This run uses the ASAP7 PDK with modified .lib files. The gates' delay, capacitance and power values were changed, so the results differ from those of the original ASAP7. The other PDK files (.lef, .gds, wire RC) are unchanged.

$ cat src/rtl/fetch_stage.sv
// Instruction fetch stage: PC, fetch FSM, one-entry skid buffer and IF/ID register.
// Optional stall counter enabled by defining FETCH_STALL_CNT_EN.
module fetch_stage (
  input  logic        clk,
  input  logic        rst_n,
  input  logic        stall,
  input  logic        br_taken,
  input  logic [15:0] br_target,
  output logic        imem_req,
  output logic [15:0] imem_addr,
  input  logic [15:0] imem_data,
  input  logic        imem_valid,
  output logic [15:0] ID_instr,
  output logic [15:0] ID_PC_INC_OUT,
  output logic        ID_valid,
  output logic        halted,
  output logic [15:0] stall_cycles
);

  typedef enum logic [1:0] {
    S_FETCH,
    S_HOLD,
    S_HALT
  } state_t;

  state_t      state;
  state_t      state_nxt;
  logic [15:0] pc;
  logic [15:0] pc_nxt;
  logic [15:0] pc_inc;
  logic [15:0] buf_q;
  logic [15:0] word;
  logic        ld;
  logic        bub;
  logic        buf_ld;

  assign pc_inc    = pc + 16'd2;
  assign imem_addr = pc;
  assign imem_req  = rst_n && (state == S_FETCH);

  always_comb begin
    state_nxt = state;
    pc_nxt    = pc;
    ld        = 1'b0;
    bub       = 1'b0;
    buf_ld    = 1'b0;
    word      = imem_data;
    if (br_taken) begin
      state_nxt = S_FETCH;
      pc_nxt    = br_target;
      bub       = 1'b1;
    end else begin
      unique case (state)
        S_FETCH: begin
          if (imem_valid) begin
            if (stall) begin
              buf_ld    = 1'b1;
              state_nxt = S_HOLD;
            end else begin
              ld = 1'b1;
            end
          end else if (!stall) begin
            bub = 1'b1;
          end
        end
        S_HOLD: begin
          word = buf_q;
          ld   = !stall;
        end
        S_HALT: bub = !stall;
        default: state_nxt = S_FETCH;
      endcase
      // HLT freezes the PC on its own address
      if (ld) begin
        if (word[15:12] == 4'hF) begin
          state_nxt = S_HALT;
        end else begin
          state_nxt = S_FETCH;
          pc_nxt    = pc_inc;
        end
      end
    end
  end

  always_ff @(posedge clk or negedge rst_n) begin
    if (!rst_n) begin
      state         <= S_FETCH;
      pc            <= 16'h0000;
      buf_q         <= 16'h0000;
      ID_instr      <= 16'h0000;
      ID_PC_INC_OUT <= 16'h0000;
      ID_valid      <= 1'b0;
      halted        <= 1'b0;
    end else begin
      state  <= state_nxt;
      pc     <= pc_nxt;
      halted <= (state_nxt == S_HALT);
      if (buf_ld) begin
        buf_q <= imem_data;
      end
      if (ld) begin
        ID_instr      <= word;
        ID_PC_INC_OUT <= pc_inc;
        ID_valid      <= 1'b1;
      end else if (bub) begin
        ID_instr <= 16'h0000;
        ID_valid <= 1'b0;
      end
    end
  end

`ifdef FETCH_STALL_CNT_EN
  logic [15:0] cnt;

  always_ff @(posedge clk or negedge rst_n) begin
    if (!rst_n) begin
      cnt <= 16'h0000;
    end else if (!br_taken && cnt != 16'hFFFF &&
                 (stall || (state == S_FETCH && !imem_valid))) begin
      cnt <= cnt + 16'd1;
    end
  end

  assign stall_cycles = cnt;
`else
  assign stall_cycles = 16'h0000;
`endif

endmodule

$ cat config.mk
export PLATFORM = asap7
export DESIGN_NAME = fetch_stage
export DESIGN_NICKNAME = d
export VERILOG_FILES = /design/src/rtl/fetch_stage.sv
export SDC_FILE = /design/constraint.sdc
export NUM_CORES = 1
export LEC_CHECK = 0
export BUFFER_PORTS_ARGS = -buffer_cell BUFx2_ASAP7_75t_R
export CAP_MARGIN = 20
export CORE_ASPECT_RATIO = 1.1
export CORE_MARGIN = 1
export CORE_UTILIZATION = 56
export CORNER = TC
export CTS_BUF_LIST = BUFx4_ASAP7_75t_R BUFx8_ASAP7_75t_R
export DETAILED_ROUTE_END_ITERATION = 10
export PLACE_DENSITY = 0.89
export SLEW_MARGIN = 20
export SYNTH_ARGS = -nofsm -noshare
export SYNTH_HDL_FRONTEND = slang
export SYNTH_SLANG_ARGS = --single-unit
export TC_NLDM_LIB_FILES = /design/modified/asap7sc7p5t_AO_RVT_TT_nldm_211120.lib /design/modified/asap7sc7p5t_INVBUF_RVT_TT_nldm_220122.lib /design/modified/asap7sc7p5t_OA_RVT_TT_nldm_211120.lib /design/modified/asap7sc7p5t_SIMPLE_RVT_TT_nldm_211120.lib /design/modified/asap7sc7p5t_SEQ_RVT_TT_nldm_220123.lib
$ cat constraint.sdc
# times in ps, capacitances in fF
create_clock -name clk -period 258 [get_ports clk]
set_input_delay 12.9 -clock clk [delete_from_list [all_inputs] [get_ports clk]]
set_output_delay 12.9 -clock clk [all_outputs]
set_load 3 [all_outputs]
$ cat asap7_excerpts/config.mk
# Some lines of asap7/config.mk
# A value set with ?= is a default, which the design's own settings replace.
export DONT_USE_CELLS          = *x1p*_ASAP7* *xp*_ASAP7*
export DONT_USE_CELLS          += SDF* ICG*
export PLACE_DENSITY ?= 0.60
export MIN_ROUTING_LAYER       ?= M2
export MIN_CLK_ROUTING_LAYER   ?= M4
export MAX_ROUTING_LAYER       ?= M7
$ cat asap7_excerpts/tech.lef
# Some lines of asap7/lef/asap7_tech_1x_201209.lef
LAYER M2
  TYPE ROUTING ;
  DIRECTION HORIZONTAL ;
  WIDTH 0.018 ;
  PITCH 0.045 0.036 ;
END M2
LAYER M3
  TYPE ROUTING ;
  DIRECTION VERTICAL ;
  PITCH 0.036 ;
  WIDTH 0.018 ;
END M3
LAYER M4
  TYPE ROUTING ;
  DIRECTION HORIZONTAL ;
  PITCH 0.048 ;
  WIDTH 0.024 ;
END M4
LAYER M5
  TYPE ROUTING ;
  DIRECTION VERTICAL ;
  PITCH 0.048 ;
  WIDTH 0.024 ;
END M5
LAYER M6
  TYPE ROUTING ;
  DIRECTION HORIZONTAL ;
  PITCH 0.064 ;
  WIDTH 0.032 ;
END M6
LAYER M7
  TYPE ROUTING ;
  DIRECTION VERTICAL ;
  PITCH 0.064 ;
  WIDTH 0.032 ;
  TYPE ROUTING ;
  DIRECTION VERTICAL ;
END M7
# Some lines of asap7/lef/asap7sc7p5t_28_R_1x_220121a.lef
SITE asap7sc7p5t
  CLASS CORE ;
  SIZE 0.054 BY 0.270 ;
END asap7sc7p5t
$ cat asap7_excerpts/setRC.tcl
# Some lines of asap7/setRC.tcl
# kohm/um and fF/um, for estimates until the routed wires are extracted.
set_layer_rc -layer M2 -resistance 4.62311E-02 -capacitance 1.84542E-01
set_layer_rc -layer M3 -resistance 3.63251E-02 -capacitance 1.53955E-01
set_layer_rc -layer M4 -resistance 2.03083E-02 -capacitance 1.89434E-01
set_layer_rc -layer M5 -resistance 1.93005E-02 -capacitance 1.71593E-01
set_layer_rc -layer M6 -resistance 1.18619E-02 -capacitance 1.76146E-01
set_layer_rc -layer M7 -resistance 1.25311E-02 -capacitance 1.47030E-01
set_wire_rc -signal -resistance 3.23151E-02 -capacitance 1.73323E-01
set_wire_rc -clock -resistance 5.13971E-02 -capacitance 1.44549E-01
$ cat asap7_excerpts/modified/cells.lib
/* modified .lib: these are not the original PDK's values */
/* An excerpt, not the whole library; the values are the modified ones that the flow read. Cells:
   for some kinds of gate, the type with the most total area after synthesis of run 1. It also
   covers part of the worst setup path after synthesis of run 1. Some of that path's arcs have their
   delay table, with only the index points near the path's slews and loads. Where several tables fit
   an arc's edges, the slowest sets its delay; tables that set no delay on this path are left out.
   Further tables are examples, with their first few index points only. All files have the units and
   conditions of the first. Other cells, attributes and tables are omitted. */
/* /design/modified/asap7sc7p5t_AO_RVT_TT_nldm_211120.lib (modified) */
library (asap7sc7p5t_AO_RVT_TT_nldm_211120) {
  delay_model : table_lookup;
  capacitive_load_unit (1,ff);
  leakage_power_unit : "1pW";
  time_unit : "1ps";
  voltage_unit : "1V";
  input_threshold_pct_fall : 50;
  input_threshold_pct_rise : 50;
  nom_voltage : 0.7;
  output_threshold_pct_fall : 50;
  output_threshold_pct_rise : 50;
  slew_lower_threshold_pct_fall : 10;
  slew_lower_threshold_pct_rise : 10;
  slew_upper_threshold_pct_fall : 90;
  slew_upper_threshold_pct_rise : 90;
  lu_table_template (delay_template_7x7_x1) {
    variable_1 : input_net_transition;
    variable_2 : total_output_net_capacitance;
  }
  power_lut_template (power_template_7x7_x1) {
    variable_1 : input_transition_time;
    variable_2 : total_output_net_capacitance;
  }
  cell (AO21x1_ASAP7_75t_R) {
    area : 0.08748;
    leakage_power () {
      value : 97.0664;
    }
    pin (Y) {
      direction : output;
      function : "(A1 * A2) + (B)";
      max_capacitance : 46.08;
      timing () {
        related_pin : "A2";
        timing_sense : positive_unate;
        timing_type : combinational;
        cell_rise (delay_template_7x7_x1) {
          index_1 ("5, 10, 20");
          index_2 ("0.72, 1.44");
          values ( \
            "9.7462, 11.661", \
            "10.6309, 12.5418", \
            "12.3094, 14.2133" \
          );
        }
      }
      internal_power () {
        related_pin : "B";
        when : "(!A1 * !A2)";
        rise_power (power_template_7x7_x1) {
          index_1 ("5, 10");
          index_2 ("0.72, 1.44");
          values ( \
            "0.0717611, 0.0746395", \
            "0.0688075, 0.0715233" \
          );
        }
      }
    }
    pin (A1) {
      direction : input;
      capacitance : 0.706152;
    }
    pin (A2) {
      direction : input;
      capacitance : 0.723925;
    }
    pin (B) {
      direction : input;
      capacitance : 0.724836;
    }
  }
}
/* /design/modified/asap7sc7p5t_INVBUF_RVT_TT_nldm_220122.lib (modified) */
library (asap7sc7p5t_INVBUF_RVT_TT_nldm_211120) {
  lu_table_template (delay_template_7x7_x1) {
    variable_1 : input_net_transition;
    variable_2 : total_output_net_capacitance;
  }
  power_lut_template (power_template_7x7_x1) {
    variable_1 : input_transition_time;
    variable_2 : total_output_net_capacitance;
  }
  cell (BUFx2_ASAP7_75t_R) {
    area : 0.0729;
    leakage_power () {
      value : 100.955;
    }
    pin (Y) {
      direction : output;
      function : "A";
      max_capacitance : 92.16;
    }
    pin (A) {
      direction : input;
      capacitance : 0.65182;
    }
  }
  cell (BUFx3_ASAP7_75t_R) {
    area : 0.08748;
    pin (Y) {
      direction : output;
      function : "A";
      max_capacitance : 92.16;
      timing () {
        related_pin : "A";
        timing_sense : positive_unate;
        timing_type : combinational;
        cell_fall (delay_template_7x7_x1) {
          index_1 ("10, 20");
          index_2 ("2.88, 5.76, 11.52");
          values ( \
            "14.1908, 16.7833, 21.3874", \
            "16.7231, 19.3012, 23.7885" \
          );
        }
      }
    }
    pin (A) {
      direction : input;
      capacitance : 0.7681;
    }
  }
  cell (INVx1_ASAP7_75t_R) {
    area : 0.04374;
    leakage_power () {
      value : 28.6489;
    }
    pin (Y) {
      direction : output;
      function : "!A";
      max_capacitance : 46.08;
      timing () {
        related_pin : "A";
        timing_sense : negative_unate;
        timing_type : combinational;
        cell_rise (delay_template_7x7_x1) {
          index_1 ("5, 10, 20");
          index_2 ("0.72, 1.44");
          values ( \
            "7.32158, 10.4317", \
            "9.22132, 12.3129", \
            "12.2888, 16.1847" \
          );
        }
      }
      internal_power () {
        related_pin : "A";
        rise_power (power_template_7x7_x1) {
          index_1 ("5, 10");
          index_2 ("0.72, 1.44");
          values ( \
            "0.0802402, 0.0823396", \
            "0.0767164, 0.0786971" \
          );
        }
      }
    }
    pin (A) {
      direction : input;
      capacitance : 0.793508;
    }
  }
}
/* /design/modified/asap7sc7p5t_OA_RVT_TT_nldm_211120.lib (modified) */
library (asap7sc7p5t_OA_RVT_TT_nldm_211120) {
  lu_table_template (delay_template_7x7_x1) {
    variable_1 : input_net_transition;
    variable_2 : total_output_net_capacitance;
  }
  cell (OAI21x1_ASAP7_75t_R) {
    area : 0.11664;
    leakage_power () {
      value : 98.0595;
    }
    pin (Y) {
      direction : output;
      function : "(!A1 * !A2) + (!B)";
      max_capacitance : 46.08;
      timing () {
        related_pin : "A1";
        timing_sense : negative_unate;
        timing_type : combinational;
        cell_rise (delay_template_7x7_x1) {
          index_1 ("5, 10");
          index_2 ("0.72, 1.44");
          values ( \
            "6.09564, 7.77703", \
            "6.99067, 8.68893" \
          );
        }
      }
    }
    pin (A1) {
      direction : input;
      capacitance : 1.01228;
    }
    pin (A2) {
      direction : input;
      capacitance : 0.866772;
    }
    pin (B) {
      direction : input;
      capacitance : 1.13813;
    }
  }
}
/* /design/modified/asap7sc7p5t_SIMPLE_RVT_TT_nldm_211120.lib (modified) */
library (asap7sc7p5t_SIMPLE_RVT_TT_nldm_211120) {
  lu_table_template (delay_template_7x7_x1) {
    variable_1 : input_net_transition;
    variable_2 : total_output_net_capacitance;
  }
  cell (AND3x1_ASAP7_75t_R) {
    area : 0.08748;
    leakage_power () {
      value : 71.5396;
    }
    pin (Y) {
      direction : output;
      function : "(A * B * C)";
      max_capacitance : 46.08;
      timing () {
        related_pin : "A";
        timing_sense : positive_unate;
        timing_type : combinational;
        cell_rise (delay_template_7x7_x1) {
          index_1 ("5, 10");
          index_2 ("0.72, 1.44");
          values ( \
            "17.3035, 20.2916", \
            "18.3272, 21.3527" \
          );
        }
      }
    }
    pin (A) {
      direction : input;
      capacitance : 0.790272;
    }
    pin (B) {
      direction : input;
      capacitance : 0.74104;
    }
    pin (C) {
      direction : input;
      capacitance : 0.740069;
    }
  }
  cell (NAND2x1_ASAP7_75t_R) {
    area : 0.08748;
    leakage_power () {
      value : 83.0243;
    }
    pin (Y) {
      direction : output;
      function : "(!A) + (!B)";
      max_capacitance : 46.08;
      timing () {
        related_pin : "A";
        timing_sense : negative_unate;
        timing_type : combinational;
        cell_rise (delay_template_7x7_x1) {
          index_1 ("5, 10, 20");
          index_2 ("0.72, 1.44, 2.88");
          values ( \
            "7.36774, 9.47232, 13.5772", \
            "8.58567, 10.7593, 14.8505", \
            "11.183, 13.3157, 17.4576" \
          );
        }
      }
    }
    pin (A) {
      direction : input;
      capacitance : 1.26743;
    }
    pin (B) {
      direction : input;
      capacitance : 1.26762;
    }
  }
  cell (NOR2x1_ASAP7_75t_R) {
    area : 0.08748;
    leakage_power () {
      value : 48.4171;
    }
    pin (Y) {
      direction : output;
      function : "(!A * !B)";
      max_capacitance : 46.08;
      timing () {
        related_pin : "A";
        timing_sense : negative_unate;
        timing_type : combinational;
        cell_rise (delay_template_7x7_x1) {
          index_1 ("5, 10, 20");
          index_2 ("0.72, 1.44");
          values ( \
            "9.49606, 12.3667", \
            "11.0345, 13.9278", \
            "13.4771, 16.6966" \
          );
        }
      }
    }
    pin (A) {
      direction : input;
      capacitance : 1.39189;
    }
    pin (B) {
      direction : input;
      capacitance : 1.41388;
    }
  }
  cell (OR3x1_ASAP7_75t_R) {
    area : 0.08748;
    leakage_power () {
      value : 87.92;
    }
    pin (Y) {
      direction : output;
      function : "(A) + (B) + (C)";
      max_capacitance : 46.08;
    }
    pin (A) {
      direction : input;
      capacitance : 0.63883;
    }
    pin (B) {
      direction : input;
      capacitance : 0.597307;
    }
    pin (C) {
      direction : input;
      capacitance : 0.597616;
    }
  }
  cell (OR3x2_ASAP7_75t_R) {
    area : 0.10206;
    pin (Y) {
      direction : output;
      function : "(A) + (B) + (C)";
      max_capacitance : 92.16;
      timing () {
        related_pin : "C";
        timing_sense : positive_unate;
        timing_type : combinational;
        cell_fall (delay_template_7x7_x1) {
          index_1 ("20, 40");
          index_2 ("1.44, 2.88, 5.76, 11.52");
          values ( \
            "32.4629, 35.9964, 41.6312, 51.0315", \
            "35.7691, 39.2951, 44.9166, 54.2671" \
          );
        }
      }
    }
    pin (A) {
      direction : input;
      capacitance : 0.638777;
    }
    pin (B) {
      direction : input;
      capacitance : 0.595201;
    }
    pin (C) {
      direction : input;
      capacitance : 0.626908;
    }
  }
  cell (TIEHIx1_ASAP7_75t_R) {
    area : 0.04374;
    leakage_power () {
      value : 0.692698;
    }
    pin (H) {
      direction : output;
      function : "1";
    }
  }
  cell (XNOR2x2_ASAP7_75t_R) {
    area : 0.16038;
    leakage_power () {
      value : 165.576;
    }
    pin (Y) {
      direction : output;
      function : "(A * B) + (!A * !B)";
      max_capacitance : 92.16;
      timing () {
        related_pin : "B";
        timing_sense : negative_unate;
        timing_type : combinational;
        when : "!A";
        cell_rise (delay_template_7x7_x1) {
          index_1 ("10, 20, 40");
          index_2 ("1.44, 2.88");
          values ( \
            "21.7083, 24.103", \
            "23.8872, 26.3", \
            "27.4984, 29.909" \
          );
        }
      }
    }
    pin (A) {
      direction : input;
      capacitance : 1.29363;
    }
    pin (B) {
      direction : input;
      capacitance : 1.25066;
    }
  }
}
/* /design/modified/asap7sc7p5t_SEQ_RVT_TT_nldm_220123.lib (modified) */
library (asap7sc7p5t_SEQ_RVT_TT_nldm_220123) {
  lu_table_template (delay_template_7x7) {
    variable_1 : input_net_transition;
    variable_2 : total_output_net_capacitance;
  }
  power_lut_template (passive_power_template_7x1) {
    variable_1 : input_transition_time;
  }
  cell (DFFASRHQNx1_ASAP7_75t_R) {
    area : 0.37908;
    leakage_power () {
      value : 302.983;
    }
    pin (QN) {
      direction : output;
      function : "IQN";
      max_capacitance : 46.08;
      timing () {
        related_pin : "CLK";
        timing_sense : non_unate;
        timing_type : rising_edge;
        cell_fall (delay_template_7x7) {
          index_1 ("5, 10");
          index_2 ("5.76, 11.52, 23.04");
          values ( \
            "54.8388, 69.5368, 95.9052", \
            "56.0147, 70.7159, 97.0816" \
          );
        }
      }
    }
    pin (CLK) {
      direction : input;
      capacitance : 0.513818;
      internal_power () {
        when : "(!D * !RESETN * !SETN * !QN)";
        rise_power (passive_power_template_7x1) {
          index_1 ("5, 10");
          values ( \
            "0.269684, 0.266749" \
          );
        }
      }
    }
    pin (D) {
      direction : input;
      capacitance : 0.623464;
    }
    pin (RESETN) {
      direction : input;
      capacitance : 0.821167;
    }
    pin (SETN) {
      direction : input;
      capacitance : 1.19819;
    }
    ff (IQN,IQNN) {
      clear : "!SETN";
      clocked_on : "CLK";
      next_state : "!D";
      preset : "!RESETN";
    }
  }
}
The following results are with the modified .lib, not the original.
# Cells and area after synthesis of run 1, for the excerpt's cell types
# synth_cells_by_type
cell_type,count,total_area_um2
DFFASRHQNx1,67,25.398
AO21x1,47,4.112
INVx1,66,2.887
BUFx2,38,2.770
NOR2x1,26,2.274
OR3x1,20,1.750
AND3x1,17,1.487
NAND2x1,11,0.962
XNOR2x2,6,0.962
OAI21x1,8,0.933
OR3x2,2,0.204
BUFx3,1,0.087
TIEHIx1,1,0.044
other types (18),80,9.127
total,390,52.998

# Cell delays on the worst setup path before layout of run 1
# No wires, ideal clock.
# synth_path_start
path_kind,reg-to-reg
launch_clock_arrival_ps,0.0
# synth_arcs
cell_type,pins,edge_in_out,in_slew_ps,output_load_fF,arc_delay_ps,t_out_ps
DFFASRHQNx1,CLK->QN,rise->fall,0.0,5.85,53.9,53.9
OR5x1,A->Y,fall->fall,38.8,0.77,38.3,92.2
BUFx3,A->Y,fall->fall,14.1,5.62,17.7,109.9
OR3x2,A->Y,fall->fall,11.9,4.71,36.2,146.1
OR3x2,C->Y,fall->fall,21.9,3.69,37.9,184.0
XNOR2x2,B->Y,fall->rise,19.0,0.72,22.5,206.4
AO21x1,A2->Y,rise->rise,7.6,0.62,10.0,216.4
# synth_path_end
arrival_time_ps,216.4
required_ps,245.5
setup_slack_ps,29.1

The following results are with the modified .lib, not the original.
==> flow_results.org, run 1 <==
** Detailed routing
- After detailed routing, the number of remaining DRC violations is 0.
- For this block, the routed nets add up to roughly 1200 um of wire.
- Detailed router's first-iteration violation count :: between 100 and 150
- Detailed routing placed a total of 621 um of wire on M3.
- Number of vias per cell after detailed routing :: roughly 6.6
- Detailed routing placed a total of 189 um of wire on M4.
- The detailed router put a total of approximately 360 um of wire on M2.
- For this run, the detailed router's first-pass iteration total came to 5.
- Once detail routing completed, the nets flagged for antenna violations numbered 0.
- Dividing the detail-routed wire length by the instance count gives about 1.8 um.
- Detailed routing inserted a total of 4460 vias.

** Worst setup path
- STA classifies the critical path startpoint as a flip-flop.
- Element type at the critical path end :: flip-flop
- At the worst endpoint, the required time is 290 ps.
- The slowest stage of the critical path belongs to the cell OR5x1.
- Startpoint-to-endpoint class of the critical path :: flip-flop to flip-flop
- For this run, the slowest stage of the critical path takes 54 ps.
- The number of buffers and inverters on the critical path is 0.
- Along the worst path, the maximum fanout reaches 5.
- Across all register-to-register paths, the minimum setup slack is roughly 26 ps.
- Top delay family on crit path :: simple AND/OR/NAND/NOR gates
- Counting stages on the worst path, the most repeated cell is OR3x2.
- Data on the critical path arrives at its endpoint at approximately 260 ps.
- The critical path goes through OR5x1 -> OR3x2 -> OR3x2 -> XNOR2x2 -> AO21x1.

** Die
- The floorplan step set the die width to 11.28 um.
- The core region is 92.25 um^2.
- Initial Util :: 57.45%
- Std-Cell Rows :: 37
- Ports :: ~100
- Area enclosed by the die boundary :: 137.6 um^2
- Die Span Y :: ~12 um

** Placed design
- After detailed placement, the design holds a cell count of around 600.
- Area after detailed placement :: between 60 and 70 um^2
- Timing analysis after detailed placement gives a worst setup slack of 29.49 ps.
- Final GP Congestion :: 0.5712
- Placed wire-length estimate :: approximately 850 um
- Count of input and output buffers :: a little under 90

** Yosys
- Netlist area before placement :: between 50 and 60 um^2
- Yosys attributes the largest share of cell area to DFFASRHQNx1 48%, AO21x1 7.8%, INVx1 5.4%.
- Biggest area consumer among synthesized cells :: DFFASRHQNx1
- Distinct cell type count of the synthesized netlist :: 31
- Synth top area share :: a little under half
- Averaged over all synthesized cells, the footprint is approximately 0.14 um^2.
- For this run, the number of Yosys warnings is 1.
- Synthesis produced a netlist whose cell count is between 300 and 400.
- Seq cells post-synth :: 67
- Sequential share of the synthesized area :: 47.92%

** STA
- Final worst path period need :: approximately 230 ps
- In the post-route analysis, the smallest setup slack over all paths is 26.06 ps.
- Hold Vio Cnt, Final :: 0
- At the pin with the least slew margin, the transition time is 155.7 ps.
- The worst pin sits at a relative slew slack of 51.33%.
- Finish-stage setup viols :: 0
- Setup repair after global routing left no endpoint under its margin.
- Timing would allow up to about 4.3 GHz.
- Number of max-slew violations in the final report :: 0
- The worst path uses between 80% and 90% of the clock period.
- Across the routed clock network, the largest skew measured is ~3.6 ps.
- In the final timing run, aggregate negative setup slack is 0 ps.

** Pwr
- Worst voltage drop across the vdd grid :: roughly 3800 uV
- Summed over all cells, the static leakage comes to between 0.03 and 0.04 uW.
- Power density of the placed cells :: 11300 nW/um^2

** Finish
- The area growth from synthesis to layout is 30.45%.
- Cells with a size suffix above 1 make up a little over a third of the layout.
- Antenna diode count :: 0
- Excluding fillers, the count of instances in the completed layout stands at ~680.
- Layout Cell Area excl Fill :: 69.14 um^2
- Layout Nets :: approximately 640

** Clocking
- The tree is rooted in a BUFx4.
- TritonCTS created 9 clock buffers.
- Clock tree buffer depth :: 2
- Setup Buffers After CTS :: 0
- Clock tree from TritonCTS :: done
- CTS sink cnt :: 67
- Clock-pin slew was measured on the worst setup and hold paths at between 15 and 20 ps.
- The clock reaches the later pin of the worst-skew pair after roughly 44 ps.
- In this run the number of H-tree levels came out at 3.

** Hold path
- The worst hold path belongs to the class primary input to flip-flop.

** GRT
- Entering global routing, the biggest net connects about 70 pins.
- Overall routing resource usage :: roughly 11%
- Global routing finished with a remaining overflow of 0.
- First-pass GRT wire length :: 1990 um
- The number of global-route vias before repair is about 4300.

** Status
- Outcome :: completed

** Run
- Max-cap violations in this run came to 0.
[worst reg2reg max path, stage by stage (launching register included)]
cell,delay [ps]
DFFASRHQNx1,50
OR5x1,55
OR3x2,42
OR3x2,39
XNOR2x2,24
AO21x1,11
[flip-flops by register name, indices dropped and copies added (netlist names)]
register	flops
ID_instr	16
state	1
imem_addr	16
ID_PC_INC_OUT	16
ID_valid	1
buf_q	16
halted	1
[power by group]
group	internal (uW)	total, uW	switching, uW
logic	84.7	231	146
registers	294	328	33.5
clock network	103	223	120
total	481	781	300
[logic make-up (layout without fill, tap and decap cells)]
family / after synthesis / after routing / synth area share [%]
AND/OR/NAND/NOR: 103 / 103 / 17.44
buffers and inverters: 107 / 240 / 11.22
AO/OA/AOI/OAI: 105 / 105 / 21.43
XOR/XNOR: 6 / 6 / 1.816
flip-flops: 67 / 67 / 47.92
other: 2 / 83 / 0.1651
[routing by layer]
metal	share of wire (%)	track usage [%]	vias to the layer above
M1	-	-	1631
M2	30	23.53	2365
M3	51	23.77	401
M4	16	4.433	63
M5	3.5	2.923	0
M6	0	0	0
M7	0	0	-
[worst paths after layout]
kind,start,end,cells past startpoint
min in group asynchronous,rst_n,ID_PC_INC_OUT[15],2
max in group asynchronous,rst_n,ID_instr[6],2
min,br_target[7],imem_addr[7],4
max reg2reg,imem_addr[4],ID_PC_INC_OUT[15],5
max,imem_addr[4],ID_PC_INC_OUT[15],5
min reg2reg,ID_PC_INC_OUT[2],ID_PC_INC_OUT[2],1
[cells in the final DEF, fill, tap and decap left out, types with 11 or more instances in the layout]
cell / instances
AO32x1: 21
NAND2x1: 11
AND2x2: 12
BUFx3: 12
INVx1: 66
TIEHIx1: 67
OR3x1: 20
BUFx2: 145
TIELOx1: 16
DFFASRHQNx1: 67
AO21x1: 47
NOR2x1: 26
AND3x1: 17
[cell type report]
type / count / area, um^2
Sequential cell: 67 / 25.40
Fill cell: 487 / 23.11
Multi-Input combinational cell: 214 / 21.56
Timing Repair Buffer: 157 / 11.62
Tie cell: 83 / 3.630
Inverter: 67 / 2.945
Tap cell: 74 / 2.158
Clock buffer: 13 / 1.618
Clock inverter: 3 / 0.2041
[cells in the mapped netlist, drive strengths merged]
library cell and instances:
AOI211 2, TIELO 1, AND3 17, BUF 40, OR5 1, OAI21 8, AO32 21, AND5 1
INV 67, AO21 47, OA21 9, NAND2 11, DFFASRHQN 67, AO221 9, OA221 1, TIEHI 1
OA211 6, AO211 1, OR4 3, NOR3 1, XNOR2 6, AOI21 1, OR3 22, AND4 2
OR2 7, AND2 12, NOR2 26
[per-stage QoR]
step,hold slack [ps],total power (uW),util (%)
finish,4.034,781.0,74.95
global route,1.553,807.3,74.95
CTS,1.315,780.0,74.87
detailed placement,29.00,547.6,68.39
global placement,28.93,542.9,68.39
floorplan,-1.491,486.2,-
[timing repair]
action | 4_1_cts | 5_1_grt
hold buffers | 57 | 1
hold endpoints to repair | 48 | 1
gates resized for setup | 0 | 0
setup endpoints to repair | 0 | 0
Power figures use the tool's default switching activity.
==> run 2, diff against run 1 <==
--- a/config.mk
+++ b/config.mk
@@ -8,12 +8,11 @@
 export BUFFER_PORTS_ARGS = -buffer_cell BUFx2_ASAP7_75t_R
 export CAP_MARGIN = 20
 export CORE_ASPECT_RATIO = 1.1
-export CORE_MARGIN = 1
-export CORE_UTILIZATION = 56
+export CORE_UTILIZATION = 50
 export CORNER = TC
 export CTS_BUF_LIST = BUFx4_ASAP7_75t_R BUFx8_ASAP7_75t_R
 export DETAILED_ROUTE_END_ITERATION = 10
-export PLACE_DENSITY = 0.89
+export PLACE_DENSITY = 0.81
 export SLEW_MARGIN = 20
 export SYNTH_ARGS = -nofsm -noshare
 export SYNTH_HDL_FRONTEND = slang
The following results are with the modified .lib, not the original.
==> flow_results.org, run 2 (synthesized netlist as in run 1, its figures left out) <==
** Finish
- P&R area growth vs syn :: 30.37%
- The post-route netlist has between 30 and 40% of its cells at a drive strength greater than 1.
- Antenna diode count :: 0
- Most frequent standard cell in the layout excluding fill and tap cells :: BUFx2
- In the layout the commonest cells are 148 x BUFx2, 67 x DFFASRHQNx1, 67 x TIEHIx1.
- Excluding fillers, the count of instances in the completed layout stands at 684.
- The net count of the finished layout is roughly 640.
- After routing the design area is about 69 um^2.

** Die
- about 100 I/O pins were placed.
- The die is 11.82 um wide.
- The floorplan step set the die height to between 10 and 15 um.
- The floorplan step defined a die boundary enclosing approximately 150 um^2.
- Placeable core region :: a little over 100 um^2
- Std-Cell Rows :: 39
- Initial Util :: about 50%

** GRT
- First-pass GRT wire length :: about 2000 um
- Entering global routing, the biggest net connects 41 pins.
- Via count of the first global-routing pass :: between 4000 and 5000
- Overall routing resource usage :: slightly above 10%
- Grt ovf :: 0

** STA
- The final critical path takes up approximately 90% of the cycle.
- Number of max-slew violations in the final report :: 0
- Setup total negative slack on the finished layout was measured at 0 ps.
- Worst hold margin :: about 2.2 ps
- Final worst path period need :: 228.1 ps
- Finish-stage setup viols :: 0
- Worst-case headroom to the max-slew limit :: roughly 58%
- Hold Vio Cnt, Final :: 0
- Max Clock Skew :: 3.278 ps
- Based on the critical path, the design can be clocked at up to 4.384 GHz.
- Slew @ Worst Pin :: 132.9 ps
- Setup repair after global routing left no endpoint under its margin.

** Detailed routing
- Dividing the detail-routed via count by the number of cells gives about 6.4.
- Post-DRT Antenna Nets :: 0
- Dividing the detail-routed wire length by the instance count gives about 1.8 um.
- The final layout contains routed wiring with a total length of around 1200 um.
- DR pass1 iterations :: 4
- Remaining DRCs :: 0
- Detailed router's first-iteration violation count :: ~110
- Total number of vias :: roughly 4400

** Clocking
- TritonCTS created 9 clock buffers.
- Clock transition at the registers of the reported paths :: roughly 17 ps
- For the worst-skew pair, the clock arrives at the later sink with an insertion delay of 44 ps.
- Once the clock tree was built, the resizer swapped 0 gates to a different size.
- Clock tree synthesis found a total of 67 sinks.
- H-Tree Level Count :: 3
- Clock tree buffer depth :: 2
- TritonCTS built the clock tree.
- CTS root buf :: BUFx4

** Placed design
- The count of buffers added on input and output ports is 87.
- Final GP Congestion :: about 0.54
- Once detailed placement completed, the half-perimeter wirelength came to around 840 um.
- Once placement finished, the instance area stood at roughly 63 um^2.
- In this run, placement finished with an instance count of about 610.

** Status
- The flow ran to the end, and the final reports show no timing, DRC or antenna violations.

** Worst setup path
- Type of origin of the critical path :: flip-flop
- The critical path is of the flip-flop to flip-flop type.
- Critical path data arrival time :: about 260 ps
- Worst reg-to-reg path cell count :: 5
- Element type at the critical path end :: flip-flop
- Max FO, Critical Path :: 5
- The worst register-to-register path has a setup slack of approximately 30 ps.
- CP Data Required Time :: ~290 ps

** Pwr
- IR analysis of the VDD net gives a maximum drop of just over 4000 uV.
- Power density of the placed cells :: around 11000 nW/um^2
- P_leak :: between 0.03 and 0.04 uW

** Run
- Max-cap violations in this run came to 0.

** Hold path
- Worst hold path cell count :: 3
- The tightest min-delay check is of the primary input to flip-flop type.
run 2: cell types whose count changed in the layout (fill, tap and decap cells not counted):
cell,before,now
BUFx2,145,148
BUFx3,12,11
BUFx8,4,1
INVx3,2,4
INVx4,0,1
run 2: final cells by class:
cell class | instances | area (um^2)
clock buffers | 10 | 1.094
clock inverters | 6 | 0.4374
fillers | 543 | 33.83
inverters | 67 | 2.945
multi-input cells | 214 | 21.56
flip-flops and latches | 67 | 25.40
well taps | 78 | 2.274
tie cells | 83 | 3.630
repair buffers | 159 | 11.75
run 2: through the flow:
| step | worst slack [ps] | utilization [%] | power [uW] |
|---|---|---|---|
| finish | 29.92 | 67.13 | 759.6 |
| global route | 24.99 | 67.13 | 784.8 |
| CTS | 30.29 | 67.06 | 759.0 |
| detailed placement | 33.93 | 61.33 | 546.7 |
| global placement | 36.40 | 61.33 | 542.8 |
| floorplan | 29.13 | - | 486.2 |
run 2: worst paths after layout:
kind | startpoint | end
min reg2reg | ID_PC_INC_OUT[2] | ID_PC_INC_OUT[2]
max reg2reg | imem_addr[4] | ID_PC_INC_OUT[15]
max in group asynchronous | rst_n | buf_q[2]
min in group asynchronous | rst_n | ID_PC_INC_OUT[14]
max | imem_addr[4] | ID_PC_INC_OUT[15]
min | br_target[3] | imem_addr[3]
run 2: report_power, final:
part           total, uW  switching (uW)  leakage [uW]  internal, uW
Clock                203             130       0.00123          72.4
Sequential           327            33.1        0.0117           294
Combinational        230             145        0.0236          84.8
run 2: worst max-delay path: stages (launching register included):
cell and delay [ps]:
DFFASRHQNx1 50, OR5x1 51, OR3x2 40, OR3x2 39, XNOR2x2 23, AO21x1 10
run 2: layer usage:
layer  wire [um]  global-route usage (%)  vias up  share of wire [%]
M1             -                       -     1635                  -
M2           397                   22.43     2344                 33
M3           589                   20.11      361                 49
M4           178                   3.576       61                 15
M5            45                   3.513        0                3.7
M6             0                       0        0                  0
M7             0                       0        -                  0
run 2: what timing repair did:
item                                    in CTS  in global routing
setup buffers                                0                  0
hold buffers                                60                  1
endpoints found under the setup margin       0                  0
endpoints found under the hold margin       75                  1
==> run 3, diff against run 2 <==
--- a/config.mk
+++ b/config.mk
@@ -12,7 +12,7 @@
 export CORNER = TC
 export CTS_BUF_LIST = BUFx4_ASAP7_75t_R BUFx8_ASAP7_75t_R
 export DETAILED_ROUTE_END_ITERATION = 10
-export PLACE_DENSITY = 0.81
+export PLACE_DENSITY = 0.84
 export SLEW_MARGIN = 20
 export SYNTH_ARGS = -nofsm -noshare
 export SYNTH_HDL_FRONTEND = slang
==> constraint.sdc (replaced) <==
# times in ps, capacitances in fF
create_clock -name clk -period 193 [get_ports clk]
set_input_delay 9.65 -clock clk [delete_from_list [all_inputs] [get_ports clk]]
set_output_delay 9.65 -clock clk [all_outputs]
set_load 3 [all_outputs]
The following results are with the modified .lib, not the original.
==> flow_results.org, run 3 (synthesized netlist as in run 1, its figures left out) <==
** STA
- Hold Vio Cnt, Final :: 0
- Slew @ Worst Pin :: ~130 ps
- Max Freq :: 4.756 GHz
- Max Clock Skew :: roughly 2.9 ps
- Setup violations remaining at the end of the flow were counted as 14.
- Setup slack of the critical path after layout :: -17.28 ps
- The routed design could run at a clock period as short as about 210 ps.
- Unrepaired setup endpoints after global routing :: yes
- In this run the tightest slew margin relative to its limit is a little under 60%.
- The total count of max-transition violations in the final report was 0.
- Final worst path period share :: 109.0%

** Clocking
- Cts bufs inserted :: 9
- The clock passes through at most 2 buffers.
- The H-tree was split into 3 levels.
- CTS saw 67 sinks.
- The tree is rooted in a BUFx4.
- The later pin in the worst-skew pair is clocked with a latency of about 43 ps.
- Clock-pin slew was measured on the worst setup and hold paths at 15 ps.
- Clock tree from TritonCTS :: done

** Detailed routing
- Number of vias per cell after detailed routing :: about 6.3
- Post-DRT Antenna Nets :: 0
- The first TritonRoute pass finished after 4 iterations.
- After detailed routing, the total wire length is 1269 um.
- After detailed routing, the number of remaining DRC violations is 0.
- Detailed routing inserted a total of 4561 vias.
- After the first detailed-routing iteration, the DRC count stood at between 150 and 200.
- Dividing the detail-routed wire length by the instance count gives about 1.8 um.

** Worst setup path
- CP Data Required Time :: ~220 ps
- Critical path data arrival time :: around 240 ps
- STA classifies the critical path endpoint as a flip-flop.
- Startpoint-to-endpoint class of the critical path :: flip-flop to flip-flop
- Along the worst path, the maximum fanout reaches 4.
- Type of origin of the critical path :: flip-flop

** Die
- In this run the vertical extent of the chip is about 13 um.
- 104 I/O pins were placed.
- In this run the standard cell core region covers 102.9 um^2.
- Initial Util :: 51.49%
- The floorplan has 39 rows.
- From left edge to right edge, the die measures between 10 and 15 um.
- Area enclosed by the die boundary :: roughly 150 um^2

** Finish
- P&R area growth vs syn :: 37.88%
- Layout Nets :: approximately 680
- Antenna diode count :: 0
- Once layout is complete, the utilization of the core stands at slightly above 70%.
- Share of layout cells above drive strength 1 :: approximately 40%
- Leaving out fill and tap cells, the most frequent cell in the layout is BUFx2.
- Leaving out fill and tap cells, the most frequent cells in the layout are 149 x BUFx2, 67 x DFFASRHQNx1, 67 x TIEHIx1.
- Finished Layout Cells :: between 700 and 800

** Pwr
- NetSw :: about 390 uW
- The design draws 1035 uW.
- Sequential Power Share :: between 40% and 50%
- Worst voltage drop across the vdd grid :: 6127 uV
- Combinational cells account for between 30 and 40% of the total power.
- Cell internal power was estimated by the tool at about 640 uW.
- The analysis attributes to cell leakage a power of around 0.042 uW.
- Clock power frac :: approximately a quarter
- Net switching is between 30% and 40% of the power.
- Power density of the placed cells :: around 14000 nW/um^2

** Status
- Failing checks :: setup timing
- Outcome :: finished with violations

** GRT
- First-pass GRT wire length :: a little over 2000 um
- Overall routing resource usage :: 10.47%
- Entering global routing, the biggest net connects slightly below 70 pins.
- Grt ovf :: 0
- Via count of the first global-routing pass :: approximately 4300

** Hold path
- Worst min path class :: primary input to flip-flop

** Placed design
- At the end of routability-driven placement, the weighted congestion stood at roughly 0.55.
- During placement, the flow inserted port buffers numbering between 80 and 90.
- The HPWL after detailed placement is slightly below 900 um.
- Once placement completed, the tool counted placed cells totaling between 600 and 700.
- Placement Setup Slack :: -15.36 ps

** Run
- Reported max-cap violation count :: 0
==> run 3: changes by cell type in the layout (fill, tap and decap cells not counted), moves of 3 or more <==
| cell | before | now |
|---|---|---|
| BUFx3 | 11 | 41 |
| BUFx4 | 9 | 12 |
| NOR2x2 | 0 | 3 |
| BUFx6f | 0 | 6 |
| INVx3 | 4 | 1 |
| NOR2x1 | 26 | 23 |
==> run 3: worst paths after layout <==
| kind | startpoint | end | slack [ps] | cells past startpoint |
|---|---|---|---|---|
| setup / recovery | imem_addr[4] | ID_PC_INC_OUT[15] | -17 | 5 |
| hold / removal | br_target[0] | imem_addr[0] | 3 | 4 |
| setup reg to reg | imem_addr[4] | ID_PC_INC_OUT[15] | -17 | 5 |
| hold reg to reg | ID_PC_INC_OUT[2] | ID_PC_INC_OUT[2] | 39 | 1 |
| max in group asynchronous | rst_n | buf_q[5] | 141 | 4 |
| min in group asynchronous | rst_n | ID_PC_INC_OUT[9] | 4 | 4 |
==> run 3: critical path, stage by stage (launching register included) <==
cell	delay [ps]
DFFASRHQNx1	42
OR5x1	53
OR3x2	34
OR3x2	35
XNOR2x2	23
AO21x1	10
==> run 3: power groups by stage <==
stage                     Clock, uW  Combinational, uW  Sequential, uW
after floorplan                   0                208             443
after global placement            0                313             435
after detailed placement          0                318             437
after CTS                       258                339             431
after global routing            273                364             434
final                           258                346             431
==> run 3: through the flow <==
step | hold slack [ps] | cell area, um^2 | setup TNS, ps
3_3_place_gp | 25.42 | 66.08 | -60.28
5_1_grt | 1.142 | 73.08 | -186.4
2_1_floorplan | -4.741 | 56.75 | -189.9
6_report | 2.622 | 73.08 | -112.8
3_5_place_dp | 25.73 | 66.08 | -77.27
4_1_cts | 1.702 | 72.43 | -99.85
==> run 3: area by class of cell <==
cell class / count / area [um^2]
fill: 519 / 29.85
tie: 83 / 3.630
timing repair buffer: 197 / 15.44
inverter: 67 / 2.974
sequential: 67 / 25.40
clock buffer: 13 / 1.400
multi-input combinational: 214 / 21.96
tap: 78 / 2.274
==> run 3: what timing repair did <==
item                                    CTS  global route
hold endpoints to repair                101             4
setup buffers                             4             3
hold buffers                             61             1
endpoints found under the setup margin   20            21
resized for setup                         3             6
pin swaps                                 5             7
==> run 3: routing by layer <==
metal	track usage [%]	vias up	wire length, um
M1	-	1708	-
M2	22.30	2418	409
M3	22.29	375	651
M4	2.985	60	162
M5	3.676	0	46
M6	0	0	0
M7	0	-	0
